[config.mk]
export PLATFORM = asap7
export DESIGN_NAME = interrupt_controller
export DESIGN_NICKNAME = d
export VERILOG_FILES = /design/src/rtl/interrupt_controller.sv
export SDC_FILE = /design/constraint.sdc
export NUM_CORES = 1
export LEC_CHECK = 0
export ABC_CLOCK_PERIOD_IN_PS = 200
export BUFFER_PORTS_ARGS = -buffer_cell BUFx4_ASAP7_75t_R
export CELL_PAD_IN_SITES_DETAIL_PLACEMENT = 1
export CELL_PAD_IN_SITES_GLOBAL_PLACEMENT = 2
export CORE_ASPECT_RATIO = 0.6
export CORE_UTILIZATION = 23
export CORNER = BC
export CTS_CLUSTER_DIAMETER = 5
export DETAILED_ROUTE_END_ITERATION = 10
export GPL_ROUTABILITY_DRIVEN = 0
export PLACE_DENSITY = 0.67
export SLEW_MARGIN = 20
export SYNTH_ARGS = -nofsm -noshare
export SYNTH_HDL_FRONTEND = slang
export SYNTH_SLANG_ARGS = --single-unit
[constraint.sdc]
# times in ps, capacitances in fF
create_clock -name clk -period 200 [get_ports clk]
set_input_delay 10 -clock clk [delete_from_list [all_inputs] [get_ports clk]]
set_output_delay 10 -clock clk [all_outputs]
set_load 10 [all_outputs]
[src/rtl/interrupt_controller.sv]
// ---------------------------------------------------------------------------
// interrupt_controller
//
// Two-source vectored interrupt controller with a three-state entry sequence.
// On entry it pushes the return address, then asks the core to load the
// handler vector. On return it pops the stack. Source 0 (timer) has priority
// over source 1 (external) and may preempt a running source-1 handler.
//
// Parameters
//   VW          width of the PC, vector and stack-data buses
//
// Ports
//   clk         system clock, all state changes on its rising edge
//   reset       synchronous active-high reset
//   irq[1:0]    interrupt lines, irq[0] = timer, irq[1] = external
//   enable      global interrupt enable
//   mask[1:0]   per-source enable, 1 = source allowed
//   vec0, vec1  handler addresses for source 0 and source 1
//   pc_next     return address saved on entry
//   reti        one-cycle return-from-interrupt pulse from decode
//   push        stack push strobe (registered)
//   push_data   value to push
//   pop         stack pop strobe (registered)
//   int_req     PC-load request, one cycle wide (registered)
//   int_vec     PC value while int_req=1, holds its last value otherwise
//   pending     latched, not-yet-taken requests
//   in_service  sources whose handler is active
//   nest_err    sticky protocol-error flag, cleared only by reset
// ---------------------------------------------------------------------------
module interrupt_controller #(
  parameter int VW = 10
) (
  input  logic          clk,
  input  logic          reset,
  input  logic [1:0]    irq,
  input  logic          enable,
  input  logic [1:0]    mask,
  input  logic [VW-1:0] vec0,
  input  logic [VW-1:0] vec1,
  input  logic [VW-1:0] pc_next,
  input  logic          reti,
  output logic          push,
  output logic [VW-1:0] push_data,
  output logic          pop,
  output logic          int_req,
  output logic [VW-1:0] int_vec,
  output logic [1:0]    pending,
  output logic [1:0]    in_service,
  output logic          nest_err
);

  localparam logic [1:0] IDLE     = 2'd0;
  localparam logic [1:0] PUSH     = 2'd1;
  localparam logic [1:0] DISPATCH = 2'd2;

  logic [1:0] state;
  logic [1:0] irq_q;
  logic [1:0] armed;     // line has been seen low since reset
  logic       sel_q;     // source chosen at entry, used for the vector
  logic [1:0] rise;
  logic [1:0] elig;
  logic       sel;
  logic       take;
  logic [1:0] take_clr;

  always_comb begin
    rise = irq & ~irq_q & armed;
    // A source is blocked by any active handler of equal or higher priority,
    // so source 0 may interrupt a source-1 handler but never the reverse.
    elig[0] = pending[0] & mask[0] & enable & ~in_service[0];
    elig[1] = pending[1] & mask[1] & enable & (in_service == 2'b00);
    sel      = ~elig[0];
    // reti is served first; an eligible source waits one more cycle.
    take     = (state == IDLE) && !reti && (elig != 2'b00);
    take_clr = take ? (sel ? 2'b10 : 2'b01) : 2'b00;
  end

  // NOTE: every register here is assigned with <= so all of them see the
  // pre-edge values of each other; the FSM outputs are registered, not decoded.
  always_ff @(posedge clk) begin
    if (reset) begin
      state      <= IDLE;
      irq_q      <= 2'b00;
      // A line held high through reset must drop before it can edge again,
      // so arming starts from the level sampled during reset.
      armed      <= ~irq;
      sel_q      <= 1'b0;
      pending    <= 2'b00;
      in_service <= 2'b00;
      nest_err   <= 1'b0;
      push       <= 1'b0;
      pop        <= 1'b0;
      int_req    <= 1'b0;
      push_data  <= '0;
      int_vec    <= '0;
    end else begin
      irq_q <= irq;
      armed <= armed | ~irq;
      push  <= 1'b0;
      pop   <= 1'b0;
      // A new edge in the same cycle as the take clear keeps the bit set.
      pending <= (pending & ~take_clr) | rise;

      case (state)
        IDLE: begin
          if (reti) begin
            if (in_service != 2'b00) begin
              pop <= 1'b1;
              // x & (x-1) drops the lowest set bit: the innermost handler.
              in_service <= in_service & (in_service - 2'd1);
            end else begin
              nest_err <= 1'b1;
            end
          end else if (take) begin
            state           <= PUSH;
            push            <= 1'b1;
            push_data       <= pc_next;
            in_service[sel] <= 1'b1;
            sel_q           <= sel;
          end
        end
        PUSH: begin
          state   <= DISPATCH;
          int_req <= 1'b1;
          int_vec <= sel_q ? vec1 : vec0;
          if (reti) nest_err <= 1'b1;
        end
        DISPATCH: begin
          state   <= IDLE;
          int_req <= 1'b0;
          if (reti) nest_err <= 1'b1;
        end
        default: begin
          state   <= IDLE;
          int_req <= 1'b0;
        end
      endcase
    end
  end

endmodule

==> results of run 1 <==
-- placed cells by master, fill, tap and decap left out, types with 4 or more instances in the layout --
master and instances:
AND2x2 13, AO21x1 22, AOI221x1 10, BUFx2 28
BUFx3 4, BUFx4 70, DFFHQNx1 35, INVx1 35
NOR2x1 13, OA211x2 12
-- final cells by class --
cell class	instances	area (um2)
inverter	36	1.59
clock buffer	8	0.816
timing repair buffer	96	8.95
fill	597	63.6
tap	56	1.63
multi-input combinational	94	10.4
sequential	35	10.2
-- how the worst max path moves through the flow --
stage / start / slack (ps) / to
detailed placement: in_service[0] / 19 / sel_q
global placement: in_service[0] / 20 / sel_q
global route: in_service[0] / 8 / push_data[0]
finish: in_service[0] / 12 / push_data[4]
CTS: in_service[0] / 13 / push_data[4]
floorplan: in_service[0] / 14 / push_data[4]
-- flip-flops by register name (all words and copies together), names as in the netlist --
signal      cells
sel_q           1
in_service      2
push            1
armed           2
push_data      10
int_req         1
irq_q           2
state           2
nest_err        1
pop             1
pending         2
int_vec        10
-- repair_timing --
item | in CTS | in global routing
hold buffers | 27 | 0
hold endpoints to repair | 18 | 0
gates resized for setup | 0 | 0
setup endpoints to repair | 0 | 0
-- kinds of logic after synthesis --
kind of cell           count (synthesis)  synth area share (%)
and+or+nand+nor                       40                  16.6
DFF                                   35                  44.3
AOI/OAI and AO/OA                     54                  28.5
buffers and inverters                 46                  10.6
-- worst reg2reg max path: cells and delay by family, from the launching register on --
family,cells,stage delay [ps]
AO/OA/AOI/OAI,2,58
flip-flops,1,58
AND/OR/NAND/NOR,2,50
buffers and inverters,1,16
-- metrics by stage --
step	util (%)	power [mW]	area (um2)	hold slack [ps]	setup slack, ps
global placement	31.7	0.418	30.8	21.5	20.3
global route	34.6	0.618	33.6	1.12	7.58
floorplan	-	0.373	23.0	4.59	14.4
detailed placement	31.7	0.419	30.8	21.8	19.1
CTS	34.6	0.604	33.6	1.66	12.7
finish	34.6	0.600	33.6	2.19	11.6
-- routing by layer --
layer	routed length, um	track usage [%]	vias up
M3	227	8.47	99
M4	37	2.50	47
M1	-	-	769
M2	268	11.9	961
M7	0	0	-
M5	31	2.02	0
M6	0	0	0
-- power groups by stage --
stage / Sequential [mW] / Combinational (mW) / Clock, mW
after floorplan: 0.292 / 0.0809 / 0
after global placement: 0.293 / 0.126 / 0
after detailed placement: 0.293 / 0.126 / 0
after CTS: 0.284 / 0.137 / 0.183
after global routing: 0.284 / 0.142 / 0.192
final: 0.284 / 0.136 / 0.181
-- cells in the mapped netlist, types with 3 or more instances --
library cell,count,share of area [%]
AND2x2,13,4.9
AO21x1,22,8.4
NOR2x1,13,4.9
BUFx3,3,1.1
INVx1,35,6.6
AOI221x1,10,8.9
BUFx2,6,1.9
OA21x2,3,1.3
OA211x2,12,6.1
DFFHQNx1,35,44
==> out/metrics.yaml, run 1 <==
drt:
  antenna_left: 0
  avgViaCountPerCell: 5.77
  drc: 0
  dr_total_vias: 1876
  first_pass_iters: 2
  drtIter0Drc: 20
  wirelength_um: 564
  wl_per_cell_um: 1.74
final_layout:
  layout-drive-gt1-share_pct: 52.8
  fin_cells: 325
  final_nets: 306
  n_antenna_cell: 0
  syn2layout_area_growth_pct: 45.8
grt:
  grt_max_degree: 20
  grt_pass1_vias: 1901
  grt_usage_pct: 5.05
  grt_overflow: 0
  grt_pass1_wl_um: 923
synth:
  yosysUniqueCellTypes: 27
  syn_nets: 213
  async_flop_share_pct: 0
  synth.yosys.seq_area_share_pct: 44.3
  synth_area_um2: 23.0
  synthFlopType: "DFFHQNx1"
  netlist_instances: 175
  synth.avg_cell_area_um2: 0.132
  yosys_warnings: 1
  ys_ff_latch: 35
clocking:
  cts_htree_levels: 2
  cts_setup_buffers: 0
  ctsLongestPathBuffers: 2
  clk_latency_ps: 41
  root_buffer: "BUFx4"
  clkTransAtPathRegs_ps: 16
  cts_buffers: 5
  clock-sinks: 35
  cts_tree: "done"
setup_path:
  cp_num_cells: 5
  crit_path_start_kind: "flop"
  crit_buf_inv: 1
  rrSetupSlack_ps: 12
  rr_worst_depth: 5
  r2r_end: "push_data[4]"
  crit_slowest_cell: "DFFHQNx1"
  crit_path_end_kind: "flop"
  r2r-start: "in_service[0]"
  critPathMaxStageDelay_ps: 58
  critPathMaxFanout: 13
  cpLargestDelayFamily: "flip-flops"
  crit_chain: "NAND2x2 -> OR4x2 -> AO21x2 -> AOI221x1 -> BUFx2"
  required_ps: 235
  crit_type: "reg2reg"
  arrival_ps: 223
power:
  switching_share_pct: 27.4
  power.switching_mw: 0.164
  clkPwrFrac_pct: 30.2
  seqPwrFrac_pct: 47.2
  power.density_nw_per_um2: 17900
  combPwrFrac_pct: 22.6
  internal-power_mw: 0.436
  p_leak_nw: 21.1
  irDropWorstVdd_uv: 3510
status:
  status: "finished clean"
timing:
  finalSetupTns_ps: 0
  timing_hold_violations_final: 0
  fin_crit_ps: 188
  finalClockSkew_ps: 1.63
  rsz0062_at_grt: "no"
  setup_violations: 0
  worst_pin_slew_ps: 92.7
  slew_violations: 0
  fmax_mhz: 5310
  finalCritPeriodShare_pct: 94.2
  relSlewSlack_pct: 71.0
die:
  dieArea_um2: 146
  num_rows: 28
  core_um2: 97.2
  initial_utilization_pct: 23.7
  dieWidth_um: 14.9
  die_h_um: 9.75
  io_pins: 66
worst_hold_path:
  min_path_cells: 3
  min_from: "reti"
  hold_class: "in2reg"
  hold_path_end: "pop"
placement:
  dp_hpwl_um: 429
  port_buffers: 65
  post-place-cells: 290
run:
  drv_cap: 0
Note: power is estimated with default switching activity, not from simulation.
==> run 2: changes to the inputs <==
--- a/config.mk
+++ b/config.mk
@@ -16,6 +16,7 @@
 export DETAILED_ROUTE_END_ITERATION = 10
 export GPL_ROUTABILITY_DRIVEN = 0
 export PLACE_DENSITY = 0.67
+export RECOVER_POWER = 25
 export SLEW_MARGIN = 20
 export SYNTH_ARGS = -nofsm -noshare
 export SYNTH_HDL_FRONTEND = slang
==> out/metrics.yaml, run 2 (same netlist as run 1, synthesis figures left out) <==
drt:
  first_pass_iters: 2
  antenna_left: 0
  drc: 0
  avgViaCountPerCell: 5.77
  wirelength_um: 565
  dr_total_vias: 1876
  drtIter0Drc: 20
  wl_per_cell_um: 1.74
power:
  finalPower_mw: 0.599
  switching_share_pct: 27.4
  internal-power_mw: 0.435
  irDropWorstVdd_uv: 3510
  combPwrFrac_pct: 22.5
  p_leak_nw: 20.9
  clkPwrFrac_pct: 30.2
  power.switching_mw: 0.164
  power.density_nw_per_um2: 17900
  seqPwrFrac_pct: 47.3
die:
  core_um2: 97.2
  die_h_um: 9.75
  io_pins: 66
  dieArea_um2: 146
  dieWidth_um: 14.9
  initial_utilization_pct: 23.7
  num_rows: 28
final_layout:
  final_util_pct: 34.4
  design_area_um2: 33.4
  final_common_cell: "BUFx4"
  syn2layout_area_growth_pct: 45.0
  n_antenna_cell: 0
  final_nets: 306
  fin_cells: 325
  reg_top3: "int_vec (10), push_data (10)"
  most-common-layout-cells: "BUFx4 (64), INVx1 (35), DFFHQNx1 (35), BUFx2 (35), AO21x1 (22)"
  layout-drive-gt1-share_pct: 52.8
status:
  status: "finished clean"
setup_path:
  crit_path_end_kind: "flop"
  arrival_ps: 224
  critPathMaxStageDelay_ps: 58
  crit_slowest_cell: "DFFHQNx1"
  crit_path_start_kind: "flop"
  crit_type: "reg2reg"
  required_ps: 235
  crit_chain: "NAND2x2 -> OR4x2 -> AO21x2 -> AOI221x1 -> BUFx2"
  critPathMaxFanout: 13
clocking:
  clock-sinks: 35
  cts_htree_levels: 2
  clkTransAtPathRegs_ps: 16
  cts_resized: 0
  cts_tree: "done"
  root_buffer: "BUFx4"
  clk_latency_ps: 41
  ctsLongestPathBuffers: 2
  cts_buffers: 5
placement:
  post-place-cells: 290
  dp_hpwl_um: 429
  port_buffers: 65
  post-place-ws_ps: 19.1
  postPlaceCellArea_um2: 30.8
worst_hold_path:
  hold_class: "in2reg"
timing:
  relSlewSlack_pct: 69.9
  rsz0062_at_grt: "no"
  finalSetupTns_ps: 0
  fin_crit_ps: 189
  timing_hold_violations_final: 0
  whs_ps: 2.19
  slew_violations: 0
  finalClockSkew_ps: 1.63
  setup_violations: 0
  layout_setup_ws_ps: 11.0
  fmax_mhz: 5290
  finalCritPeriodShare_pct: 94.5
  worst_pin_slew_ps: 96.5
grt:
  grt_pass1_wl_um: 923
  grt_max_degree: 20
  grt_usage_pct: 5.05
  grt_overflow: 0
  grt_pass1_vias: 1901
run:
  drv_cap: 0
==> run 2: what timing repair did <==
action,4_1_cts,5_1_grt
hold endpoints to repair,18,0
setup buffers,0,0
hold buffers,27,0
==> run 2: per-layer routing <==
layer	global-route usage [%]	part of all wire (%)	routed length [um]
M2	11.9	48	269
M3	8.47	40	227
M4	2.50	6.7	38
M5	2.02	5.5	31
M6	0	0	0
M7	0	0	0
==> run 2: power groups by stage <==
| stage | logic, mW | registers [mW] | clock network, mW |
|---|---|---|---|
| floorplan | 0.0809 | 0.292 | 0 |
| global placement | 0.126 | 0.293 | 0 |
| detailed placement | 0.126 | 0.293 | 0 |
| CTS | 0.137 | 0.284 | 0.183 |
| global route | 0.140 | 0.284 | 0.192 |
| finish | 0.135 | 0.284 | 0.181 |
==> run 2: layout make-up <==
| cell class | instances | area (um2) |
|---|---|---|
| inverters | 36 | 1.59 |
| clock buffers | 8 | 0.816 |
| repair buffers | 96 | 8.76 |
| multi-input cells | 94 | 10.4 |
| fillers | 598 | 63.8 |
| well taps | 56 | 1.63 |
| flip-flops and latches | 35 | 10.2 |
==> run 2: critical path, delay by kind of cell, from the launching register on <==
family | cells | cell delay [ps]
flops | 1 | 58
compound gates | 2 | 54
simple gates | 2 | 50
buf+inv | 1 | 17
==> run 2: final timing paths <==
| path | from | to | slack (ps) | cells past startpoint |
|---|---|---|---|---|
| setup / recovery | in_service[0] | push_data[4] | 11 | 5 |
| hold / removal | reti | pop | 2 | 3 |
| setup reg to reg | in_service[0] | push_data[4] | 11 | 5 |
| hold reg to reg | irq_q[1] | pending[1] | 42 | 1 |
==> run 3: changes to the inputs <==
--- a/config.mk
+++ b/config.mk
@@ -10,14 +10,13 @@
 export CELL_PAD_IN_SITES_DETAIL_PLACEMENT = 1
 export CELL_PAD_IN_SITES_GLOBAL_PLACEMENT = 2
 export CORE_ASPECT_RATIO = 0.6
-export CORE_UTILIZATION = 23
+export CORE_UTILIZATION = 31
 export CORNER = BC
 export CTS_CLUSTER_DIAMETER = 5
 export DETAILED_ROUTE_END_ITERATION = 10
 export GPL_ROUTABILITY_DRIVEN = 0
-export PLACE_DENSITY = 0.67
+export PLACE_DENSITY = 0.84
 export RECOVER_POWER = 25
-export SLEW_MARGIN = 20
 export SYNTH_ARGS = -nofsm -noshare
 export SYNTH_HDL_FRONTEND = slang
 export SYNTH_SLANG_ARGS = --single-unit
==> out/metrics.yaml, run 3 (same netlist as run 1, synthesis figures left out) <==
final_layout:
  layout-drive-gt1-share_pct: 52.4
  fillers: 478
  final_common_cell: "BUFx4"
  final_nets: 304
  most-common-layout-cells: "BUFx4 (63), BUFx2 (36), INVx1 (35), DFFHQNx1 (35), AO21x1 (22)"
  syn2layout_area_growth_pct: 43.5
  fin_cells: 315
  n_antenna_cell: 0
  reg_top3: "int_vec (10), push_data (10)"
timing:
  fin_crit_ps: 190
  setup_violations: 0
  layout_setup_ws_ps: 9.73
  finalSetupTns_ps: 0
  rsz0062_at_grt: "no"
  slew_violations: 0
  worst_pin_slew_ps: 90.8
  timing_hold_violations_final: 0
  relSlewSlack_pct: 71.6
  finalCritPeriodShare_pct: 95.1
  fmax_mhz: 5260
  finalClockSkew_ps: 2.43
setup_path:
  required_ps: 234
  rr_worst_depth: 5
  rrSetupSlack_ps: 10
  cpLargestDelayFamily: "flip-flops"
  crit_path_end_kind: "flop"
  crit_slowest_cell: "DFFHQNx1"
  r2r_end: "push_data[3]"
  crit_type: "reg2reg"
  crit_buf_inv: 1
  crit_chain: "NAND2x2 -> OR4x2 -> AO21x2 -> AOI221x1 -> BUFx2"
  r2r-start: "in_service[0]"
  crit_path_start_kind: "flop"
  critPathMaxStageDelay_ps: 59
  critPathMaxFanout: 13
  arrival_ps: 225
placement:
  post-place-ws_ps: 18.3
  port_buffers: 65
  post-place-cells: 281
  dp_hpwl_um: 399
clocking:
  hold_buffers: 26
  cts_resized: 0
  cts_tree: "done"
  clock-sinks: 35
  clkTransAtPathRegs_ps: 16
  cts_buffers: 5
  ctsLongestPathBuffers: 2
  cts_htree_levels: 2
  cts_setup_buffers: 0
  root_buffer: "BUFx4"
  clk_latency_ps: 41
power:
  irDropWorstVdd_uv: 6340
  p_leak_nw: 20.7
  power.density_nw_per_um2: 18500
drt:
  avgViaCountPerCell: 5.90
  wl_per_cell_um: 1.72
  wirelength_um: 543
  dr_total_vias: 1858
  first_pass_iters: 2
  drtIter0Drc: 50
  drc: 0
  antenna_left: 0
die:
  core_um2: 71.7
  die_h_um: 8.68
  dieArea_um2: 114
  io_pins: 66
  dieWidth_um: 13.1
  num_rows: 24
  initial_utilization_pct: 32.1
run:
  drv_cap: 0
grt:
  grt_pass1_wl_um: 877
  grt_pass1_vias: 1807
  grt_max_degree: 20
  grt_overflow: 0
  grt_usage_pct: 5.92
status:
  status: "finished clean"
worst_hold_path:
  min_from: "reti"
  hold_path_end: "pop"
  min_path_cells: 3
  hold_class: "in2reg"
## run 3: changes by cell type in the layout (fill, tap and decap cells not counted)
| cell | previous run | this run |
|---|---|---|
| BUFx12 | 0 | 1 |
| BUFx3 | 3 | 2 |
| BUFx4 | 64 | 63 |
| BUFx4f | 2 | 0 |
| BUFx2 | 35 | 36 |
## run 3: where the power goes
part	switching [mW]	leakage [nW]	internal, mW
clock network	0.0882	0.696	0.106
registers	0.00680	5.69	0.277
logic	0.0669	14.3	0.0668
## run 3: cell type report
cell class                 instances  area, um2  area share, %
clock buffer                       8      0.889           2.69
sequential                        35       10.2           30.9
multi-input combinational         94       10.4           31.5
timing repair buffer              94       8.57           25.9
inverter                          36       1.59           4.81
tap                               48       1.40           4.23
## run 3: how the worst max path moves through the flow
stage          depth (start not counted)      endpoint          start
2_1_floorplan                          5  push_data[4]  in_service[0]
4_1_cts                                5  push_data[4]  in_service[0]
6_report                               5  push_data[3]  in_service[0]
3_3_place_gp                           4         sel_q  in_service[0]
3_5_place_dp                           4         sel_q  in_service[0]
5_1_grt                                5  push_data[4]  in_service[0]
## run 3: worst register-to-register path, stage by stage (launching register included)
cell,delay [ps]
DFFHQNx1,59
NAND2x2,11
OR4x2,40
AO21x2,39
AOI221x1,18
BUFx2,17
## run 3: routing by layer
metal	wire length, um	vias up	share of wire, %	global-route usage [%]
M3	234	103	43	10.6
M4	42	42	7.7	2.73
M1	-	765	-	-
M6	0	0	0	0
M7	0	-	0	0
M2	238	948	44	13.4
M5	28	0	5.2	2.23
## run 3: metrics by stage
step	util (%)	power, mW	hold slack, ps	cell area [um2]
after floorplan	-	0.373	4.59	23.0
after global placement	42.5	0.417	21.9	30.5
after detailed placement	42.5	0.418	22.4	30.5
after CTS	46.4	0.617	1.64	33.3
after global routing	46.1	0.625	1.83	33.1
final	46.1	0.612	2.56	33.1
